The PDK used here is ASAP7 with modified .lib files: the timing, capacitance and power values were changed, while the .lef, .gds and wire RC files are unchanged. All results below are for the modified .lib, and differ from what the original PDK gives.

[src/rtl/data_sampling.sv]
// ---------------------------------------------------------------------------
// data_sampling
// Oversampling bit sampler for a UART-style receiver. The serial line is
// synchronized, an edge counter runs across each bit period of P clocks, and
// three consecutive samples around the bit centre are majority-voted into
// sampled_bit.
//
// Ports
//   clk          : system clock, all state on rising edge
//   rst          : synchronous reset, active low
//   rx_in        : asynchronous serial line, idle high
//   prescale     : oversampling ratio (8, 16, 32; anything else runs as 16)
//   data_samp_en : enables edge counting and sampling
//   sampled_bit  : registered majority-voted bit value
//   finish       : one-cycle pulse, sampled_bit newly valid
//   bit_done     : one-cycle pulse after the last edge of a bit period
//   edge_cnt     : current oversampling edge index
// ---------------------------------------------------------------------------
module data_sampling #(
  parameter int PRESCALE_W = 6
) (
  input  logic                  clk,
  input  logic                  rst,
  input  logic                  rx_in,
  input  logic [PRESCALE_W-1:0] prescale,
  input  logic                  data_samp_en,
  output logic                  sampled_bit,
  output logic                  finish,
  output logic                  bit_done,
  output logic [PRESCALE_W-1:0] edge_cnt
);

  logic                  sync1_q, sync1_d;
  logic                  sync2_q, sync2_d;
  logic [PRESCALE_W-1:0] edge_cnt_q, edge_cnt_d;
  logic                  s0_q, s0_d;
  logic                  s1_q, s1_d;
  logic                  sampled_q, sampled_d;
  logic                  finish_q, finish_d;
  logic                  bit_done_q, bit_done_d;

  logic [PRESCALE_W-1:0] p_val;
  logic [PRESCALE_W-1:0] half;
  logic [PRESCALE_W-1:0] last;
  logic                  majority;

  // Unsupported ratios fall back to 16 so the counter always has a sane period.
  always_comb begin
    if (prescale == PRESCALE_W'(8) || prescale == PRESCALE_W'(16) ||
        prescale == PRESCALE_W'(32))
      p_val = prescale;
    else
      p_val = PRESCALE_W'(16);
  end

  assign half     = p_val >> 1;
  assign last     = p_val - PRESCALE_W'(1);
  assign majority = (s0_q & s1_q) | (s0_q & sync2_q) | (s1_q & sync2_q);

  always_comb begin
    sync1_d    = rx_in;
    sync2_d    = sync1_q;
    edge_cnt_d = edge_cnt_q;
    s0_d       = s0_q;
    s1_d       = s1_q;
    sampled_d  = sampled_q;
    finish_d   = 1'b0;
    bit_done_d = 1'b0;

    if (!data_samp_en) begin
      // Abandoning a bit discards partial samples and any pending pulses.
      edge_cnt_d = '0;
      s0_d       = 1'b1;
      s1_d       = 1'b1;
    end else begin
      // ">=" rather than "==" recovers if prescale shrank under a running count.
      if (edge_cnt_q >= last)
        edge_cnt_d = '0;
      else
        edge_cnt_d = edge_cnt_q + PRESCALE_W'(1);

      if (edge_cnt_q == half - PRESCALE_W'(1))
        s0_d = sync2_q;
      if (edge_cnt_q == half)
        s1_d = sync2_q;
      // Third sample is the live synchronizer output, voted in the same edge.
      if (edge_cnt_q == half + PRESCALE_W'(1)) begin
        sampled_d = majority;
        finish_d  = 1'b1;
      end
      if (edge_cnt_q == last)
        bit_done_d = 1'b1;
    end
  end

  always_ff @(posedge clk) begin
    if (!rst) begin
      sync1_q    <= 1'b1;
      sync2_q    <= 1'b1;
      edge_cnt_q <= '0;
      s0_q       <= 1'b1;
      s1_q       <= 1'b1;
      sampled_q  <= 1'b1;
      finish_q   <= 1'b0;
      bit_done_q <= 1'b0;
    end else begin
      sync1_q    <= sync1_d;
      sync2_q    <= sync2_d;
      edge_cnt_q <= edge_cnt_d;
      s0_q       <= s0_d;
      s1_q       <= s1_d;
      sampled_q  <= sampled_d;
      finish_q   <= finish_d;
      bit_done_q <= bit_done_d;
    end
  end

  assign sampled_bit = sampled_q;
  assign finish      = finish_q;
  assign bit_done    = bit_done_q;
  assign edge_cnt    = edge_cnt_q;

endmodule
[config.mk]
export PLATFORM = asap7
export DESIGN_NAME = data_sampling
export DESIGN_NICKNAME = d
export VERILOG_FILES = /design/src/rtl/data_sampling.sv
export SDC_FILE = /design/constraint.sdc
export NUM_CORES = 1
export LEC_CHECK = 0
export BC_NLDM_LIB_FILES = /design/modified/asap7sc7p5t_AO_RVT_FF_nldm_211120.lib /design/modified/asap7sc7p5t_INVBUF_RVT_FF_nldm_220122.lib /design/modified/asap7sc7p5t_OA_RVT_FF_nldm_211120.lib /design/modified/asap7sc7p5t_SIMPLE_RVT_FF_nldm_211120.lib /design/modified/asap7sc7p5t_SEQ_RVT_FF_nldm_220123.lib
export BUFFER_PORTS_ARGS = -buffer_cell BUFx2_ASAP7_75t_R
export CAP_MARGIN = 20
export CORE_UTILIZATION = 25
export CORNER = BC
export CTS_BUF_LIST = BUFx16f_ASAP7_75t_R
export DETAILED_ROUTE_END_ITERATION = 8
export HOLD_SLACK_MARGIN = 12.0
export PLACE_DENSITY = 0.44
export RECOVER_POWER = 50
export SYNTH_ARGS = -nofsm -noshare
export SYNTH_HDL_FRONTEND = slang
export SYNTH_SLANG_ARGS = --single-unit
[constraint.sdc]
# times in ps, capacitances in fF
create_clock -name clk -period 430 [get_ports clk]
set_clock_uncertainty 10 [all_clocks]
set_input_delay 129 -clock clk [delete_from_list [all_inputs] [get_ports clk]]
set_output_delay 129 -clock clk [all_outputs]
set_load 1 [all_outputs]
[asap7_excerpts/config.mk]
# Excerpt of asap7/config.mk
# A value set with ?= is a default, which the design's own settings replace.
export DONT_USE_CELLS          = *x1p*_ASAP7* *xp*_ASAP7*
export DONT_USE_CELLS          += SDF* ICG*
export IO_PLACER_H             ?= M4
export IO_PLACER_V             ?= M5
export MIN_ROUTING_LAYER       ?= M2
export MIN_CLK_ROUTING_LAYER   ?= M4
export MAX_ROUTING_LAYER       ?= M7
[asap7_excerpts/tech.lef]
# Excerpt of asap7/lef/asap7_tech_1x_201209.lef
LAYER M2
  TYPE ROUTING ;
  DIRECTION HORIZONTAL ;
  WIDTH 0.018 ;
  PITCH 0.045 0.036 ;
END M2
LAYER M3
  TYPE ROUTING ;
  DIRECTION VERTICAL ;
  PITCH 0.036 ;
  WIDTH 0.018 ;
END M3
LAYER M4
  TYPE ROUTING ;
  DIRECTION HORIZONTAL ;
  PITCH 0.048 ;
  WIDTH 0.024 ;
END M4
LAYER M5
  TYPE ROUTING ;
  DIRECTION VERTICAL ;
  PITCH 0.048 ;
  WIDTH 0.024 ;
END M5
LAYER M6
  TYPE ROUTING ;
  DIRECTION HORIZONTAL ;
  PITCH 0.064 ;
  WIDTH 0.032 ;
END M6
LAYER M7
  TYPE ROUTING ;
  DIRECTION VERTICAL ;
  PITCH 0.064 ;
  WIDTH 0.032 ;
  TYPE ROUTING ;
  DIRECTION VERTICAL ;
END M7
# Excerpt of asap7/lef/asap7sc7p5t_28_R_1x_220121a.lef
SITE asap7sc7p5t
  CLASS CORE ;
  SIZE 0.054 BY 0.270 ;
END asap7sc7p5t
[asap7_excerpts/setRC.tcl]
# Excerpt of asap7/setRC.tcl
# kohm/um and fF/um, for estimates until the routed wires are extracted.
set_layer_rc -layer M2 -resistance 4.62311E-02 -capacitance 1.84542E-01
set_layer_rc -layer M3 -resistance 3.63251E-02 -capacitance 1.53955E-01
set_layer_rc -layer M4 -resistance 2.03083E-02 -capacitance 1.89434E-01
set_layer_rc -layer M5 -resistance 1.93005E-02 -capacitance 1.71593E-01
set_layer_rc -layer M6 -resistance 1.18619E-02 -capacitance 1.76146E-01
set_layer_rc -layer M7 -resistance 1.25311E-02 -capacitance 1.47030E-01
set_wire_rc -signal -resistance 3.23151E-02 -capacitance 1.73323E-01
set_wire_rc -clock -resistance 5.13971E-02 -capacitance 1.44549E-01
[asap7_excerpts/modified/cells.lib]
/* modified .lib: these are not the original PDK's values */
/* Excerpt of the modified library that the flow read. Cells: for some kinds of gate, the type with
   the most instances after synthesis (run 1). Some cells of the worst setup path after synthesis
   (run 1) are included. Delay tables are given for some arcs of that path, cut to the rows and
   columns near its slews and loads. Where several tables fit an arc's edges, the slowest sets its
   delay; tables that set no delay on this path are left out. The other tables are samples, cut to
   their first index points. Units and nominal conditions, the same in each file, are given once.
   Everything else is left out. */
/* /design/modified/asap7sc7p5t_AO_RVT_FF_nldm_211120.lib (modified) */
library (asap7sc7p5t_AO_RVT_FF_nldm_211120) {
  delay_model : table_lookup;
  capacitive_load_unit (1,ff);
  leakage_power_unit : "1pW";
  time_unit : "1ps";
  voltage_unit : "1V";
  nom_voltage : 0.77;
  lu_table_template (delay_template_7x7_x1) {
    variable_1 : input_net_transition;
    variable_2 : total_output_net_capacitance;
  }
  cell (AO32x1_ASAP7_75t_R) {
    area : 0.11664;
    pin (Y) {
      direction : output;
      function : "(A1 * A2 * A3) + (B1 * B2)";
      timing () {
        related_pin : "B1";
        timing_sense : positive_unate;
        timing_type : combinational;
        when : "(A1 * A2 * !A3 * B2)";
        cell_fall (delay_template_7x7_x1) {
          index_1 ("20, 40, 80");
          index_2 ("0.72, 1.44, 2.88");
          values ( \
            "42.209, 46.3899, 53.3661", \
            "51.8286, 56.0056, 62.8898", \
            "64.7498, 69.216, 76.4645" \
          );
        }
      }
    }
    pin (A1) {
      direction : input;
      capacitance : 0.517018;
      rise_capacitance : 0.512461;
      fall_capacitance : 0.517018;
    }
    pin (A2) {
      direction : input;
      capacitance : 0.436855;
      rise_capacitance : 0.436855;
      fall_capacitance : 0.433741;
    }
    pin (A3) {
      direction : input;
      capacitance : 0.481227;
      rise_capacitance : 0.481227;
      fall_capacitance : 0.477864;
    }
    pin (B1) {
      direction : input;
      capacitance : 0.451895;
      rise_capacitance : 0.451198;
      fall_capacitance : 0.451895;
    }
    pin (B2) {
      direction : input;
      capacitance : 0.412073;
      rise_capacitance : 0.412073;
      fall_capacitance : 0.407298;
    }
  }
  cell (AOI21x1_ASAP7_75t_R) {
    area : 0.11664;
    leakage_power () {
      value : 42.8201;
    }
    pin (Y) {
      direction : output;
      function : "(!A1 * !B) + (!A2 * !B)";
    }
    pin (A1) {
      direction : input;
      capacitance : 1.153;
      rise_capacitance : 1.13765;
      fall_capacitance : 1.153;
    }
    pin (A2) {
      direction : input;
      capacitance : 1.01349;
      rise_capacitance : 1.01262;
      fall_capacitance : 1.01349;
    }
    pin (B) {
      direction : input;
      capacitance : 1.15471;
      rise_capacitance : 1.15471;
      fall_capacitance : 1.15239;
    }
  }
}
/* /design/modified/asap7sc7p5t_INVBUF_RVT_FF_nldm_220122.lib (modified) */
library (asap7sc7p5t_INVBUF_RVT_FF_nldm_211120) {
  lu_table_template (delay_template_7x7_x1) {
    variable_1 : input_net_transition;
    variable_2 : total_output_net_capacitance;
  }
  power_lut_template (power_template_7x7_x1) {
    variable_1 : input_transition_time;
    variable_2 : total_output_net_capacitance;
  }
  cell (BUFx3_ASAP7_75t_R) {
    area : 0.08748;
    leakage_power () {
      value : 116.114;
    }
    pin (Y) {
      direction : output;
      function : "A";
      timing () {
        related_pin : "A";
        timing_sense : positive_unate;
        timing_type : combinational;
        cell_rise (delay_template_7x7_x1) {
          index_1 ("5, 10, 20");
          index_2 ("1.44, 2.88, 5.76");
          values ( \
            "12.1791, 13.9342, 16.9769", \
            "13.7842, 15.5165, 18.5476", \
            "16.6168, 18.3698, 21.4141" \
          );
        }
      }
    }
    pin (A) {
      direction : input;
      capacitance : 0.908502;
      rise_capacitance : 0.908309;
      fall_capacitance : 0.908502;
    }
  }
  cell (INVx1_ASAP7_75t_R) {
    area : 0.04374;
    leakage_power () {
      value : 30.0069;
    }
    pin (Y) {
      direction : output;
      function : "!A";
      timing () {
        related_pin : "A";
        timing_sense : negative_unate;
        timing_type : combinational;
        cell_rise (delay_template_7x7_x1) {
          index_1 ("5, 10");
          index_2 ("0.72, 1.44");
          values ( \
            "5.81731, 8.02926", \
            "7.47277, 9.91282" \
          );
        }
      }
      internal_power () {
        related_pin : "A";
        rise_power (power_template_7x7_x1) {
          index_1 ("5, 10, 20");
          index_2 ("0.72, 1.44, 2.88");
          values ( \
            "0.212315, 0.218665, 0.223875", \
            "0.204423, 0.208245, 0.212112", \
            "0.20718, 0.208673, 0.209919" \
          );
        }
      }
    }
    pin (A) {
      direction : input;
      capacitance : 0.786273;
      rise_capacitance : 0.78623;
      fall_capacitance : 0.786273;
    }
  }
}
/* /design/modified/asap7sc7p5t_OA_RVT_FF_nldm_211120.lib (modified) */
library (asap7sc7p5t_OA_RVT_FF_nldm_211120) {
  lu_table_template (delay_template_7x7_x1) {
    variable_1 : input_net_transition;
    variable_2 : total_output_net_capacitance;
  }
  cell (OAI21x1_ASAP7_75t_R) {
    area : 0.11664;
    leakage_power () {
      value : 65.9337;
    }
    pin (Y) {
      direction : output;
      function : "(!A1 * !A2) + (!B)";
      timing () {
        related_pin : "A1";
        timing_sense : negative_unate;
        timing_type : combinational;
        cell_rise (delay_template_7x7_x1) {
          index_1 ("5, 10");
          index_2 ("0.72, 1.44");
          values ( \
            "11.2837, 14.1193", \
            "13.5117, 16.3028" \
          );
        }
      }
    }
    pin (A1) {
      direction : input;
      capacitance : 1.73489;
      rise_capacitance : 1.73489;
      fall_capacitance : 1.71489;
    }
    pin (A2) {
      direction : input;
      capacitance : 1.51049;
      rise_capacitance : 1.50865;
      fall_capacitance : 1.51049;
    }
    pin (B) {
      direction : input;
      capacitance : 1.93045;
      rise_capacitance : 1.92958;
      fall_capacitance : 1.93045;
    }
  }
}
/* /design/modified/asap7sc7p5t_SIMPLE_RVT_FF_nldm_211120.lib (modified) */
library (asap7sc7p5t_SIMPLE_RVT_FF_nldm_250407) {
  lu_table_template (delay_template_7x7) {
    variable_1 : input_net_transition;
    variable_2 : total_output_net_capacitance;
  }
  power_lut_template (power_template_7x7) {
    variable_1 : input_transition_time;
    variable_2 : total_output_net_capacitance;
  }
  cell (AND2x2_ASAP7_75t_R) {
    area : 0.08748;
    pin (Y) {
      direction : output;
      function : "(A * B)";
      timing () {
        related_pin : "B";
        timing_sense : positive_unate;
        timing_type : combinational;
        cell_fall (delay_template_7x7) {
          index_1 ("20, 40");
          index_2 ("1.44, 2.88, 5.76");
          values ( \
            "20.4589, 22.8875, 27.0739", \
            "25.7018, 28.284, 32.5761" \
          );
        }
      }
    }
    pin (A) {
      direction : input;
      capacitance : 0.757806;
      rise_capacitance : 0.757806;
      fall_capacitance : 0.742676;
    }
    pin (B) {
      direction : input;
      capacitance : 0.773195;
      rise_capacitance : 0.772026;
      fall_capacitance : 0.773195;
    }
  }
  cell (AND3x1_ASAP7_75t_R) {
    area : 0.08748;
    cell_leakage_power : 51.5858;
    leakage_power () {
      value : 51.5858;
    }
    pin (Y) {
      direction : output;
      function : "(A * B * C)";
      timing () {
        related_pin : "C";
        timing_sense : positive_unate;
        timing_type : combinational;
        cell_fall (delay_template_7x7) {
          index_1 ("10, 20, 40");
          index_2 ("2.88, 5.76");
          values ( \
            "20.265, 27.6431", \
            "23.4649, 30.8467", \
            "28.0057, 35.4637" \
          );
        }
      }
      internal_power () {
        related_pin : "C";
        rise_power (power_template_7x7) {
          index_1 ("5, 10, 20");
          index_2 ("0.72, 1.44");
          values ( \
            "0.456277, 0.468668", \
            "0.442823, 0.455081", \
            "0.43034, 0.438359" \
          );
        }
      }
    }
    pin (A) {
      direction : input;
      capacitance : 0.875451;
      rise_capacitance : 0.874245;
      fall_capacitance : 0.875451;
    }
    pin (B) {
      direction : input;
      capacitance : 0.820679;
      rise_capacitance : 0.820679;
      fall_capacitance : 0.80571;
    }
    pin (C) {
      direction : input;
      capacitance : 0.864859;
      rise_capacitance : 0.864859;
      fall_capacitance : 0.848861;
    }
  }
  cell (MAJx2_ASAP7_75t_R) {
    area : 0.13122;
    cell_leakage_power : 70.163;
    leakage_power () {
      value : 70.163;
    }
    pin (Y) {
      direction : output;
      function : "(A * B) + (A * C) + (B * C)";
      timing () {
        related_pin : "A";
        timing_sense : positive_unate;
        timing_type : combinational;
        cell_rise (delay_template_7x7) {
          index_1 ("5, 10");
          index_2 ("1.44, 2.88, 5.76");
          values ( \
            "29.1377, 33.6457, 41.3575", \
            "31.6701, 36.1711, 43.8642" \
          );
        }
      }
    }
    pin (A) {
      direction : input;
      capacitance : 0.679892;
      rise_capacitance : 0.679892;
      fall_capacitance : 0.679576;
    }
    pin (B) {
      direction : input;
      capacitance : 1.28822;
      rise_capacitance : 1.27684;
      fall_capacitance : 1.28822;
    }
    pin (C) {
      direction : input;
      capacitance : 1.10937;
      rise_capacitance : 1.10675;
      fall_capacitance : 1.10937;
    }
  }
  cell (NAND3x1_ASAP7_75t_R) {
    area : 0.16038;
    cell_leakage_power : 93.8802;
    leakage_power () {
      value : 93.8802;
    }
    pin (Y) {
      direction : output;
      function : "(!A) + (!B) + (!C)";
      timing () {
        related_pin : "A";
        timing_sense : negative_unate;
        timing_type : combinational;
        cell_rise (delay_template_7x7) {
          index_1 ("5, 10, 20");
          index_2 ("0.72, 1.44, 2.88");
          values ( \
            "13.475, 17.5519, 25.2625", \
            "16.4978, 20.4768, 28.1935", \
            "21.1527, 26.2084, 34.4156" \
          );
        }
      }
    }
    pin (A) {
      direction : input;
      capacitance : 1.50592;
      rise_capacitance : 1.50125;
      fall_capacitance : 1.50592;
    }
    pin (B) {
      direction : input;
      capacitance : 1.46488;
      rise_capacitance : 1.46488;
      fall_capacitance : 1.4173;
    }
    pin (C) {
      direction : input;
      capacitance : 1.41341;
      rise_capacitance : 1.41341;
      fall_capacitance : 1.36073;
    }
  }
  cell (NOR2x1_ASAP7_75t_R) {
    area : 0.08748;
    cell_leakage_power : 27.065;
    leakage_power () {
      value : 27.065;
    }
    pin (Y) {
      direction : output;
      function : "(!A * !B)";
      timing () {
        related_pin : "A";
        timing_sense : negative_unate;
        timing_type : combinational;
        cell_rise (delay_template_7x7) {
          index_1 ("5, 10, 20");
          index_2 ("0.72, 1.44");
          values ( \
            "8.03138, 10.2675", \
            "9.47399, 11.7814", \
            "11.3325, 14.0836" \
          );
        }
      }
    }
    pin (A) {
      direction : input;
      capacitance : 1.18749;
      rise_capacitance : 1.1475;
      fall_capacitance : 1.18749;
    }
    pin (B) {
      direction : input;
      capacitance : 1.20357;
      rise_capacitance : 1.20357;
      fall_capacitance : 1.20143;
    }
  }
  cell (OR3x1_ASAP7_75t_R) {
    area : 0.08748;
    cell_leakage_power : 54.605;
    leakage_power () {
      value : 54.605;
    }
    pin (Y) {
      direction : output;
      function : "(A) + (B) + (C)";
    }
    pin (A) {
      direction : input;
      capacitance : 0.804045;
      rise_capacitance : 0.804045;
      fall_capacitance : 0.802534;
    }
    pin (B) {
      direction : input;
      capacitance : 0.75422;
      rise_capacitance : 0.739796;
      fall_capacitance : 0.75422;
    }
    pin (C) {
      direction : input;
      capacitance : 0.79491;
      rise_capacitance : 0.77879;
      fall_capacitance : 0.79491;
    }
  }
  cell (OR4x2_ASAP7_75t_R) {
    area : 0.11664;
    pin (Y) {
      direction : output;
      function : "(A) + (B) + (C) + (D)";
      timing () {
        related_pin : "D";
        timing_sense : positive_unate;
        timing_type : combinational;
        cell_fall (delay_template_7x7) {
          index_1 ("5, 10, 20, 40, 80, 160");
          index_2 ("1.44, 2.88, 5.76");
          values ( \
            "57.8357, 63.8359, 73.4335", \
            "59.313, 65.3112, 74.9008", \
            "61.9967, 67.992, 77.5883", \
            "66.8179, 72.8106, 82.4162", \
            "73.8368, 80.0222, 89.9246", \
            "85.849, 92.2739, 102.46" \
          );
        }
      }
    }
    pin (A) {
      direction : input;
      capacitance : 0.808052;
      rise_capacitance : 0.808052;
      fall_capacitance : 0.80664;
    }
    pin (B) {
      direction : input;
      capacitance : 0.755183;
      rise_capacitance : 0.740796;
      fall_capacitance : 0.755183;
    }
    pin (C) {
      direction : input;
      capacitance : 0.75237;
      rise_capacitance : 0.737369;
      fall_capacitance : 0.75237;
    }
    pin (D) {
      direction : input;
      capacitance : 0.774549;
      rise_capacitance : 0.757696;
      fall_capacitance : 0.774549;
    }
  }
  cell (TIELOx1_ASAP7_75t_R) {
    area : 0.04374;
    cell_leakage_power : 0.755773;
    leakage_power () {
      value : 0.755773;
    }
    pin (L) {
      direction : output;
      function : "0";
    }
  }
  cell (XNOR2x2_ASAP7_75t_R) {
    area : 0.16038;
    cell_leakage_power : 155.909;
    leakage_power () {
      value : 155.909;
    }
    pin (Y) {
      direction : output;
      function : "(A * B) + (!A * !B)";
      timing () {
        related_pin : "A";
        timing_sense : non_unate;
        timing_type : combinational;
        cell_rise (delay_template_7x7) {
          index_1 ("5, 10");
          index_2 ("1.44, 2.88");
          values ( \
            "35.25, 39.1046", \
            "37.2142, 41.0779" \
          );
        }
      }
    }
    pin (A) {
      direction : input;
      capacitance : 1.07142;
      rise_capacitance : 1.06507;
      fall_capacitance : 1.07142;
    }
    pin (B) {
      direction : input;
      capacitance : 1.0042;
      rise_capacitance : 1.0042;
      fall_capacitance : 0.909035;
    }
  }
}
/* /design/modified/asap7sc7p5t_SEQ_RVT_FF_nldm_220123.lib (modified) */
library (asap7sc7p5t_SEQ_RVT_FF_nldm_220123) {
  lu_table_template (delay_template_7x7) {
    variable_1 : input_net_transition;
    variable_2 : total_output_net_capacitance;
  }
  power_lut_template (passive_power_template_7x1) {
    variable_1 : input_transition_time;
  }
  cell (DFFHQNx1_ASAP7_75t_R) {
    area : 0.2916;
    leakage_power () {
      value : 159.74;
    }
    pin (QN) {
      direction : output;
      function : "IQN";
      timing () {
        related_pin : "CLK";
        timing_sense : non_unate;
        timing_type : rising_edge;
        cell_rise (delay_template_7x7) {
          index_1 ("5, 10, 20");
          index_2 ("0.72, 1.44");
          values ( \
            "57.3833, 63.0465", \
            "60.0573, 65.6528", \
            "64.4159, 70.0825" \
          );
        }
      }
    }
    pin (CLK) {
      direction : input;
      capacitance : 0.485469;
      rise_capacitance : 0.481228;
      fall_capacitance : 0.485469;
      internal_power () {
        when : "(!D * !QN)";
        fall_power (passive_power_template_7x1) {
          index_1 ("5, 10");
          values ( \
            "0.802932, 0.796451" \
          );
        }
      }
    }
    pin (D) {
      direction : input;
      capacitance : 0.577855;
      rise_capacitance : 0.577855;
      fall_capacitance : 0.575908;
    }
    ff (IQN,IQNN) {
      clocked_on : "CLK";
      next_state : "!D";
    }
  }
}
Results with the modified .lib:
**Yosys cells after proc, flatten, opt, wreduce, memory -nomap -nowiden**

Cells that the tools add are included.

- Divide/modulo/power cells: 0
- Mux-type cells: 3
- Multipliers: 0
- Equality and inequality tests: 7
- Shift operators: 0
- Bitwise logic cells: 7
- Add/subtract/negate cells: 4
- Reduce and logical (&&, ||, !) cells: 5
- Magnitude comparators: 1

Operators with widths:

| operator | count |
|---|---|
| == test 6 bit | 3 |
| adder 5 x 1 -> 6 bit (second input constant) | 1 |
| adder 6 x 1 -> 6 bit (second input constant) | 1 |
| == test 6 x 4 -> 1 bit (second input constant) | 1 |
| == test 6 x 5 -> 1 bit | 1 |
| == test 6 x 5 -> 1 bit (second input constant) | 1 |
| == test 6 bit (second input constant) | 1 |
| >= comparator 6 bit | 1 |
| two-way mux 6 bit | 1 |
| subtractor 5 x 1 -> 6 bit (second input constant) | 1 |
| subtractor 6 x 1 -> 6 bit (second input constant) | 1 |
| AND reduction 2 bit | 2 |
| bitwise AND 1 bit | 3 |
| OR reduction 3 bit | 1 |
| logical OR 1 bit | 2 |
| two-way mux 1 bit | 2 |
| NOT 1 bit | 2 |
| bitwise OR 1 bit | 2 |

- Input bits: 10
- ROM bits: 0
- Bits in latches: 0
- RAM bits: 0
- Word-level logic and storage cells: 35
- Register bits after elaboration: 13
- Memories kept: 0

**Longest topological paths before layout**

Gate-level depths: netlist (run 1).

- Word-level depth: 7
- Mapped depth: 6
- Mapped depth without buffers: 5

**Least setup slack after synthesis (run 1)**

No wires, ideal clock.

- Kind: input port to flip-flop
- From: input port prescale[0]
- To: register edge_cnt_q[0], in the netlist edge_cnt[0]
- Data required time: 404.7 ps
- Library setup time: 15.3 ps
- Setup slack: 37.7 ps
- Buffers on the path: 0
- Arrival time: 367.0 ps
- Cell stages on the path: 5
- Cells stage by stage: OR4x2 > OR4x2 > AO32x1 > AND3x1 > AND2x2

- Longest elaborated chain between the ends: 7

RTL lines:

| item | RTL line | RTL |
|---|---|---|
| start, declared | 25 | `input logic [PRESCALE_W-1:0] prescale,` |
| == test 6 x 4 -> 1 bit or == test 6 x 5 -> 1 bit (tied branches) | 49 | `if (prescale == PRESCALE_W'(8) \|\| prescale == PRESCALE_W'(16) \|\|` |
| logical OR 1 bit (2 in a row) | 49 |  |
| two-way mux 6 bit * | 49 |  |
| subtractor 6 x 1 -> 6 bit * | 57 | `assign last = p_val - PRESCALE_W'(1);` |
| >= comparator 6 bit * | 77 | `if (edge_cnt_q >= last)` |
| OR reduction 3 bit (no line) * | - |  |
| end signal, assigned | 109 | `edge_cnt_q <= edge_cnt_d;` |
| end, declared | 35 | `logic [PRESCALE_W-1:0] edge_cnt_q, edge_cnt_d;` |

Mark *: on every way between the ends. The rest lies on a longest branch, timed or not.
A chain may end at the register's enable or synchronous reset.

**Worst setup path after layout (run 1)**

- From: input port prescale[0]
- To: register bit_done_q, in the netlist bit_done

- Longest elaborated chain between the ends: 7

RTL lines:

| item | RTL line | RTL |
|---|---|---|
| == test 6 x 4 -> 1 bit or == test 6 x 5 -> 1 bit (tied branches) | 49 |  |
| logical OR 1 bit (2 in a row) | 49 |  |
| two-way mux 6 bit * | 49 |  |
| subtractor 6 x 1 -> 6 bit * | 57 |  |
| == test 6 bit * | 91 | `if (edge_cnt_q == last)` |
| two-way mux 1 bit * | 91 |  |
| end signal, assigned | 114 | `bit_done_q <= bit_done_d;` |
| end, declared | 40 | `logic bit_done_q, bit_done_d;` |

Marks and branches as above.

**The excerpt's cells in the synthesized netlist (run 1)**

Cells by type:

| library cell | count | total area (sq um) |
|---|---|---|
| INVx1 | 15 | 0.656 |
| DFFHQNx1 | 13 | 3.791 |
| AND3x1 | 10 | 0.875 |
| AND2x2 | 7 | 0.612 |
| NOR2x1 | 5 | 0.437 |
| OR3x1 | 5 | 0.437 |
| NAND3x1 | 3 | 0.481 |
| XNOR2x2 | 3 | 0.481 |
| OR4x2 | 3 | 0.350 |
| AOI21x1 | 2 | 0.233 |
| OAI21x1 | 2 | 0.233 |
| MAJx2 | 1 | 0.131 |
| AO32x1 | 1 | 0.117 |
| BUFx3 | 1 | 0.087 |
| TIELOx1 | 1 | 0.044 |
| other types (12) | 17 | 2.056 |
| all cells | 89 | 11.022 |

**Slew, load and delay along the worst setup path after synthesis (run 1)**

No wires, ideal clock.

- Kind: input port to flip-flop
- Arrival at the input port: 129.0 ps

Arc by arc:

| library cell | timing arc | edge in and out | input slew (ps) | load (fF) | cell delay (ps) |
|---|---|---|---|---|---|
| OR4x2 | D -> Y | fall -> fall | 0.0 | 5.62 | 71.5 |
| OR4x2 | D -> Y | fall -> fall | 42.0 | 2.90 | 73.2 |
| AO32x1 | B1 -> Y | fall -> fall | 29.8 | 0.85 | 47.7 |
| AND3x1 | C -> Y | fall -> fall | 17.9 | 3.94 | 25.5 |
| AND2x2 | B -> Y | fall -> fall | 24.1 | 0.58 | 20.1 |

- Arrival time: 367.0 ps
- Data required time: 404.7 ps
- Setup slack: 37.7 ps

Results with the modified .lib:
==> flow_metrics.py, run 1 <==
metrics = {
    "die": {
        "rows": 24,
        "dieHeight_um": 8.64,
        "start_util": 0.258,
        "num_io_pins": 19,
        "die_x_um": 8.64,
        "dieArea_um2": 74.6,
        "core_area_um2": 42.7,
    },
    "place": {
        "hpwlAfterDp_um": 166,
        "port_buffers": 18,
        "gp_congestion": 0.478,
    },
    "logic_synthesis": {
        "yosysTopAreaCell": "DFFHQNx1",
        "ys_types": 27,
        "avgSynthCellArea_um2": 0.124,
        "ys_ff_latch": 13,
        "netlist.area_leader.share": 0.344,
        "syn_nets": 99,
        "postSynth.asyncResetShare": 0,
        "ys_seq_area_frac": 0.344,
        "syn_inst": 89,
        "yosys_warnings": 1,
        "synthTopCellsByArea": "DFFHQNx1, AND3x1, INVx1",
        "netlist_area_um2": 11.0,
        "ys_dominant_reg_cell": "DFFHQNx1",
    },
    "setup_path": {
        "endpoint_kind": "register",
        "path_max_fanout": 6,
        "required_ps": 430,
        "cp.arrival_ps": 383,
        "critPathLaunchType": "input port",
        "critPathKind": "in2reg",
    },
    "cells_and_area": {
        "area_growth_pct": 34.4,
        "drive_gt1_frac": 0.393,
        "final_util": 0.347,
        "diodes": 0,
        "layout.nets": 123,
    },
    "power_and_ir_drop": {
        "ir_drop_v": 0.00221,
        "p_leak_nw": 8.31,
        "total_power_mw": 0.158,
        "powerDensity_mw_per_mm2": 10700,
    },
    "route": {
        "wl_um": 201,
        "ant_nets": 0,
        "dr.pass1.iters": 4,
        "drc": 0,
        "drtIter0Drc": 15,
        "vias": 802,
        "routedWlPerCell_um": 1.26,
        "via_per_inst": 5.01,
    },
    "sta": {
        "rsz0062_at_grt": "false",
        "hold_violations": 0,
        "drv_slew": 0,
        "worst_pin_slew_ps": 85.5,
        "fin_crit_sh": 0.891,
        "finalSetupViolations": 0,
        "fin_tns_setup_ps": 0,
        "max_freq_mhz": 2610,
        "fin_crit_ps": 383,
        "max_slew_margin": 0.733,
    },
    "clock_tree": {
        "cts_hold_buf": 0,
        "clkTransAtPathRegs_ps": 7,
        "cts-htree-levels": 1,
        "ctsLongestPathBuffers": 2,
        "cts_root_buf": "BUFx16f",
        "post-cts-setup-buffer-count": 0,
        "insertion_delay_ps": 30,
        "cts_tree": "built",
        "cts_resized": 0,
        "numCtsBuffers": 3,
        "cts_num_sinks": 13,
    },
    "worst_hold_path": {
        "min_path_type": "reg2reg",
    },
    "grt": {
        "grt_overflow": 0,
        "grt_pass1_wl_um": 344,
        "grt.total_usage": 0.0359,
        "grt_max_degree": 9,
        "grt_pass1_vias": 782,
    },
    "status": {
        "status": "completed",
    },
    "run": {
        "maxCapViolCount": 0,
    },
}
## layout by cell type (no fill, tap or decap), types with 5 or more instances in the layout
master and count:
AND3x1 10, BUFx2 19, INVx1 16, OR3x1 5
AND2x2 7, DFFHQNx1 13, NOR2x1 5
## worst max-delay path: stages
cell	delay [ps]
BUFx2	13
OR4x2	76
OR3x1	59
XNOR2x1	36
OR3x1	55
NOR2x1	13
## kinds of logic (layout without fill, tap and decap cells)
family                     after synthesis  count (layout)  synth area share
DFF                                     13              13             0.344
xor gates and xnor gates                 5               5            0.0741
AOI/OAI and AO/OA                        9               9             0.106
adders and majority gates                1               1            0.0119
other                                    1               1           0.00397
buffers and inverters                   16              39            0.0675
and+or+nand+nor                         44              44             0.393
## flip-flops by register name (all words and copies together) (netlist names)
| name | cells |
|---|---|
| bit_done | 1 |
| sync1_q | 1 |
| s0_q | 1 |
| sync2_q | 1 |
| finish | 1 |
| sampled_bit | 1 |
| s1_q | 1 |
| edge_cnt | 6 |
## synthesized netlist by cell type (2+ instances only)
master    instances
INVx1            15
DFFHQNx1         13
AND3x1           10
AND2x2            7
NOR2x1            5
OR3x1             5
AND4x1            3
AND5x1            3
NAND3x1           3
OR4x2             3
XNOR2x2           3
AOI21x1           2
NAND2x1           2
OAI21x1           2
## worst paths after layout
| check | from | to | slack, ps | cells past startpoint |
|---|---|---|---|---|
| max | prescale[0] | bit_done | 47 | 6 |
| min | sync1_q | sync2_q | 47 | 1 |
| max reg2reg | edge_cnt[3] | sampled_bit | 114 | 6 |
| min reg2reg | sync1_q | sync2_q | 47 | 1 |
## area by class of cell
type	instances	area, µm²
Fill cell	235	27.9
Multi-Input combinational cell	59	6.44
Sequential cell	13	3.79
Timing Repair Buffer	20	1.47
Tap cell	48	1.40
Clock buffer	3	0.962
Inverter	15	0.656
Clock inverter	1	0.0437
Tie cell	1	0.0437
## routing by layer
metal | up-vias | wire (µm) | GRT usage | share of wire
M2 | 410 | 89 | 0.0787 | 0.44
M1 | 350 | - | - | -
M3 | 37 | 86 | 0.0638 | 0.43
M7 | - | 0 | 0 | 0
M6 | 0 | 0 | 0 | 0
M4 | 5 | 19 | 0.0180 | 0.095
M5 | 0 | 6 | 0.0160 | 0.030
## power by group
part | switching (mW) | total, mW | internal (mW)
clock | 0.0222 | 0.0952 | 0.0730
combinational | 0.00586 | 0.0109 | 0.00506
sequential | 0.00106 | 0.0523 | 0.0513
## metrics by stage
stage | setup WS, ps | instance area (µm²) | hold slack [ps] | std cells
detailed placement | 14.7 | 13.8 | 47.0 | 156
CTS | 47.4 | 14.8 | 47.5 | 160
global route | 41.5 | 14.8 | 48.9 | 160
global placement | 16.6 | 13.8 | 46.6 | 156
finish | 46.9 | 14.8 | 47.3 | 160
floorplan | 37.7 | 11.0 | 44.9 | 89
(Power assumes the default switching activity.)
==> run 2, diff against run 1 <==
--- a/config.mk
+++ b/config.mk
@@ -10,7 +10,6 @@
 export CAP_MARGIN = 20
 export CORE_UTILIZATION = 25
 export CORNER = BC
-export CTS_BUF_LIST = BUFx16f_ASAP7_75t_R
 export DETAILED_ROUTE_END_ITERATION = 8
 export HOLD_SLACK_MARGIN = 12.0
 export PLACE_DENSITY = 0.44
==> constraint.sdc (replaced) <==
# times in ps, capacitances in fF
create_clock -name clk -period 480 [get_ports clk]
set_clock_uncertainty 10 [all_clocks]
set_input_delay 144 -clock clk [delete_from_list [all_inputs] [get_ports clk]]
set_output_delay 144 -clock clk [all_outputs]
set_load 1 [all_outputs]
Results with the modified .lib:
==> run 2 against run 1 <==
Die area stayed put. Sequential share of layout area is 1.6 points higher. Worst setup slack better by 30 ps. Combinational power is 11% lower. Power is 49% lower.
==> flow_metrics.py, run 2 (synthesized netlist as in run 1, its figures left out) <==
metrics = {
    "cells_and_area": {
        "largest_reg_flops": 6,
        "drive_gt1_frac": 0.382,
        "final_cell_mix": "BUFx2, INVx1, DFFHQNx1",
        "final_cells": 158,
        "layout.nets": 121,
        "final_common_cell": "BUFx2",
        "diodes": 0,
        "area_growth_pct": 26.3,
        "stdcell_area_um2": 13.9,
        "nFillCells": 235,
    },
    "power_and_ir_drop": {
        "ir_drop_v": 0.000748,
        "p_leak_nw": 7.32,
        "powerDensity_mw_per_mm2": 5850,
        "total_power_mw": 0.0815,
    },
    "grt": {
        "grt_pass1_vias": 776,
        "grtUsagem3": 0.0579,
        "grt_overflow": 0,
        "grt_use_m2": 0.0779,
        "grt_pass1_wl_um": 330,
        "globalRoutem4Util": 0.0185,
        "grt_max_degree": 9,
        "busiest_layer": "M2",
        "grt.total_usage": 0.0354,
    },
    "place": {
        "place_area_um2": 13.6,
        "hpwlAfterDp_um": 159,
        "pre_cts_ws_ps": 44.5,
        "numPlacedInstances": 154,
        "port_buffers": 18,
        "gp_congestion": 0.478,
    },
    "clock_tree": {
        "ctsLongestPathBuffers": 2,
        "cts_resized": 0,
        "cts_num_sinks": 13,
        "numCtsBuffers": 3,
        "post-cts-setup-buffer-count": 0,
        "clkTransAtPathRegs_ps": 18,
        "cts_root_buf": "BUFx2",
        "insertion_delay_ps": 33,
        "cts_tree": "built",
        "cts_hold_buf": 0,
        "cts-htree-levels": 1,
    },
    "sta": {
        "fin_tns_setup_ps": 0,
        "fin_crit_ps": 403,
        "final_critical_path_setup_slack_ps": 76.6,
        "fin_crit_sh": 0.841,
        "rsz0062_at_grt": "false",
        "hold_violations": 0,
        "worst_pin_slew_ps": 99.3,
        "max_slew_margin": 0.690,
        "max_freq_mhz": 2480,
        "drv_slew": 0,
        "finalSetupViolations": 0,
    },
    "setup_path": {
        "endpoint_kind": "register",
        "cp_slowest_stage_delay_ps": 78,
        "crit_chain": "BUFx2 -> OR4x1 -> OR3x1 -> XNOR2x1 -> OR3x1 -> NOR2x1",
        "critPathKind": "in2reg",
        "critPathBufInv": 1,
        "path_delay_family": "simple AND/OR/NAND/NOR gates",
        "critPathLaunchType": "input port",
        "cpMostUsedCell": "OR3x1",
        "required_ps": 485,
        "path_max_fanout": 6,
        "cp.arrival_ps": 408,
        "ff2ff_path_depth": 5,
        "crit_slowest_cell": "OR4x1",
        "path_depth": 6,
    },
    "run": {
        "maxCapViolCount": 0,
    },
    "die": {
        "core_area_um2": 42.7,
        "dieArea_um2": 74.6,
        "dieHeight_um": 8.64,
        "die_x_um": 8.64,
        "rows": 24,
        "start_util": 0.258,
        "num_io_pins": 19,
    },
    "route": {
        "routedWlPerCell_um": 1.24,
        "drtIter0Drc": 4,
        "vias": 791,
        "via_per_inst": 5.01,
        "wl_um": 196,
        "drc": 0,
        "ant_nets": 0,
        "dr.pass1.iters": 2,
    },
    "status": {
        "status": "completed",
    },
    "worst_hold_path": {
        "hold_depth": 1,
        "min_path_type": "reg2reg",
    },
}
run 2: path summary, 6_finish.rpt:
path / start / endpoint / slack, ps
max: prescale[0] / bit_done / 77
min: sync1_q / sync2_q / 47
max reg2reg: edge_cnt[3] / sampled_bit / 134
min reg2reg: sync1_q / sync2_q / 47
run 2: cell type report:
class | count | area, µm² | share of cell area
tap | 48 | 1.40 | 0.101
tie | 1 | 0.0437 | 0.00314
clock buffer | 4 | 0.292 | 0.0209
multi-input combinational | 59 | 6.43 | 0.462
sequential | 13 | 3.79 | 0.272
inverter | 15 | 0.656 | 0.0471
timing repair buffer | 18 | 1.31 | 0.0942
run 2: routing by layer:
layer | vias to the layer above | part of all wire | wire length (µm)
M7 | - | 0 | 0
M3 | 29 | 0.41 | 81
M6 | 0 | 0 | 0
M4 | 7 | 0.092 | 18
M5 | 0 | 0.036 | 7
M2 | 410 | 0.45 | 89
M1 | 345 | - | -
run 2: through the flow:
stage          hold WS [ps]  utilization
3_3_place_gp           46.5        0.320
5_1_grt                49.9        0.326
4_1_cts                47.3        0.327
2_1_floorplan          44.9            -
3_5_place_dp           46.4        0.320
6_report               47.2        0.326
run 2: where the power goes:
part / total [mW] / internal [mW] / switching (mW)
Sequential: 0.0461 / 0.0452 / 0.000957
Clock: 0.0257 / 0.0126 / 0.0131
Combinational: 0.00970 / 0.00451 / 0.00519
==> run 3, diff against run 2 <==
--- a/config.mk
+++ b/config.mk
@@ -12,7 +12,7 @@
 export CORNER = BC
 export DETAILED_ROUTE_END_ITERATION = 8
 export HOLD_SLACK_MARGIN = 12.0
-export PLACE_DENSITY = 0.44
+export PLACE_DENSITY = 0.45
 export RECOVER_POWER = 50
 export SYNTH_ARGS = -nofsm -noshare
 export SYNTH_HDL_FRONTEND = slang
==> constraint.sdc (replaced) <==
# times in ps, capacitances in fF
create_clock -name clk -period 350 [get_ports clk]
set_clock_uncertainty 10 [all_clocks]
set_input_delay 105 -clock clk [delete_from_list [all_inputs] [get_ports clk]]
set_output_delay 105 -clock clk [all_outputs]
set_load 1 [all_outputs]
Results with the modified .lib:
==> run 3 against run 2 <==
Die area unchanged. Global-route usage hardly changed. Critical path depth unchanged. Via count grew 2.4%. Register-to-register slack worse by 84 ps. Sequential power rose by 36%. Critical endpoint unchanged.
==> flow_metrics.py, run 3 (synthesized netlist as in run 1, its figures left out) <==
metrics = {
    "place": {
        "numPlacedInstances": 164,
        "port_buffers": 18,
        "hpwlAfterDp_um": 173,
        "gp_congestion": 0.480,
        "place_area_um2": 14.5,
    },
    "setup_path": {
        "crit_chain": "BUFx2 -> OR4x2 -> OR3x1 -> XNOR2x1 -> OR3x1 -> NOR2x1",
        "path_depth": 6,
        "ff2ff_path_depth": 4,
        "cp.arrival_ps": 351,
        "cpMostUsedCell": "OR3x1",
        "required_ps": 355,
        "cp-endpoint": "bit_done",
        "r2r_end": "sampled_bit",
        "crit_slowest_cell": "OR4x2",
        "critPathKind": "in2reg",
        "crit_start": "prescale[2]",
        "cp_slowest_stage_delay_ps": 71,
        "r2r_slack_ps": 50,
        "critPathLaunchType": "input port",
        "path_delay_family": "simple AND/OR/NAND/NOR gates",
        "timing.rr.start": "edge_cnt[2]",
        "endpoint_kind": "register",
        "path_max_fanout": 5,
        "critPathBufInv": 1,
    },
    "route": {
        "drtIter0Drc": 18,
        "vias": 810,
        "drc": 0,
        "wl_um": 202,
        "via_per_inst": 4.79,
        "ant_nets": 0,
        "routedWlPerCell_um": 1.20,
        "dr.pass1.iters": 2,
    },
    "clock_tree": {
        "cts_num_sinks": 13,
        "post-cts-setup-buffer-count": 0,
        "ctsLongestPathBuffers": 2,
        "cts_hold_buf": 0,
        "numCtsBuffers": 3,
        "cts_root_buf": "BUFx2",
        "clkTransAtPathRegs_ps": 19,
        "insertion_delay_ps": 33,
        "cts_resized": 0,
        "cts_tree": "built",
        "cts-htree-levels": 1,
    },
    "cells_and_area": {
        "final_cells": 169,
        "nFillCells": 228,
        "drive_gt1_frac": 0.455,
        "area_growth_pct": 35.1,
        "final_cell_mix": "BUFx2, INVx1, DFFHQNx1",
        "stdcell_area_um2": 14.9,
        "layout.nets": 132,
        "final_util": 0.349,
        "diodes": 0,
        "largest_reg_flops": 6,
        "final_common_cell": "BUFx2",
    },
    "die": {
        "rows": 24,
        "die_x_um": 8.64,
        "num_io_pins": 19,
        "start_util": 0.258,
        "dieArea_um2": 74.6,
        "dieHeight_um": 8.64,
        "core_area_um2": 42.7,
    },
    "sta": {
        "hold_violations": 0,
        "rsz0062_at_grt": "false",
        "max_slew_margin": 0.751,
        "max_freq_mhz": 2890,
        "fin_crit_sh": 0.988,
        "worst_pin_slew_ps": 79.7,
        "drv_slew": 0,
        "finalSetupViolations": 0,
        "fin_crit_ps": 346,
    },
    "status": {
        "status": "completed",
    },
    "power_and_ir_drop": {
        "p_leak_nw": 8.37,
        "p_comb_frac": 0.142,
        "internal_power_mw": 0.0874,
        "p_switching_mw": 0.0276,
        "netSwitchingFraction": 0.240,
        "clockPowerShare": 0.313,
        "sequentialPowerShare": 0.545,
        "powerDensity_mw_per_mm2": 7720,
        "ir_drop_v": 0.000932,
    },
    "grt": {
        "grt_max_degree": 9,
        "grt_pass1_wl_um": 341,
        "grt_overflow": 0,
        "grt.total_usage": 0.0351,
        "grt_pass1_vias": 813,
    },
    "run": {
        "maxCapViolCount": 0,
    },
    "worst_hold_path": {
        "min_path_type": "reg2reg",
    },
}
-- run 3: how the worst min path moves through the flow --
stage / startpoint / endpoint / slack (ps) / depth (start not counted)
6_report: sync1_q / sync2_q / 47 / 1
5_1_grt: sync1_q / sync2_q / 48 / 1
4_1_cts: sync1_q / sync2_q / 47 / 1
3_5_place_dp: sync1_q / sync2_q / 47 / 1
3_3_place_gp: sync1_q / sync2_q / 46 / 1
2_1_floorplan: sync1_q / sync2_q / 45 / 1
-- run 3: worst reg2reg max path, stage by stage (launching register included) --
cell and delay [ps]:
DFFHQNx1 86, OA211x2 63, OR4x2 75, NAND3x1 41, OAI22x1 20
-- run 3: routing by layer --
layer | vias to the layer above | wire (µm) | GRT usage
M1 | 368 | - | -
M2 | 408 | 91 | 0.0768
M3 | 29 | 89 | 0.0663
M4 | 5 | 15 | 0.0142
M5 | 0 | 5 | 0.0137
M6 | 0 | 0 | 0
M7 | - | 0 | 0
-- run 3: power groups by stage --
stage               clock [mW]  combinational [mW]  sequential, mW
floorplan                    0             0.00757          0.0654
global placement             0              0.0165          0.0650
detailed placement           0              0.0165          0.0650
CTS                     0.0367              0.0165          0.0627
global route            0.0379              0.0171          0.0626
finish                  0.0360              0.0164          0.0626
-- run 3: stage by stage --
stage / hold WS, ps / setup WS, ps / TNS [ps] / power [mW]
after floorplan: 44.9 / -17.1 / -92.8 / 0.0729
after global placement: 46.3 / -31.5 / -216 / 0.0815
after detailed placement: 46.8 / -33.1 / -219 / 0.0815
after CTS: 47.0 / 5.88 / 0 / 0.116
after global routing: 47.9 / 0.835 / 0 / 0.118
final: 47.0 / 4.09 / 0 / 0.115
-- run 3: final cells by class --
class	instances	area, µm²	area share
multi-input cells	59	6.46	0.434
flip-flops and latches	13	3.79	0.255
repair buffers	29	2.25	0.151
well taps	48	1.40	0.0940
inverters	15	0.656	0.0441
clock buffers	4	0.292	0.0196
tie cells	1	0.0437	0.00294
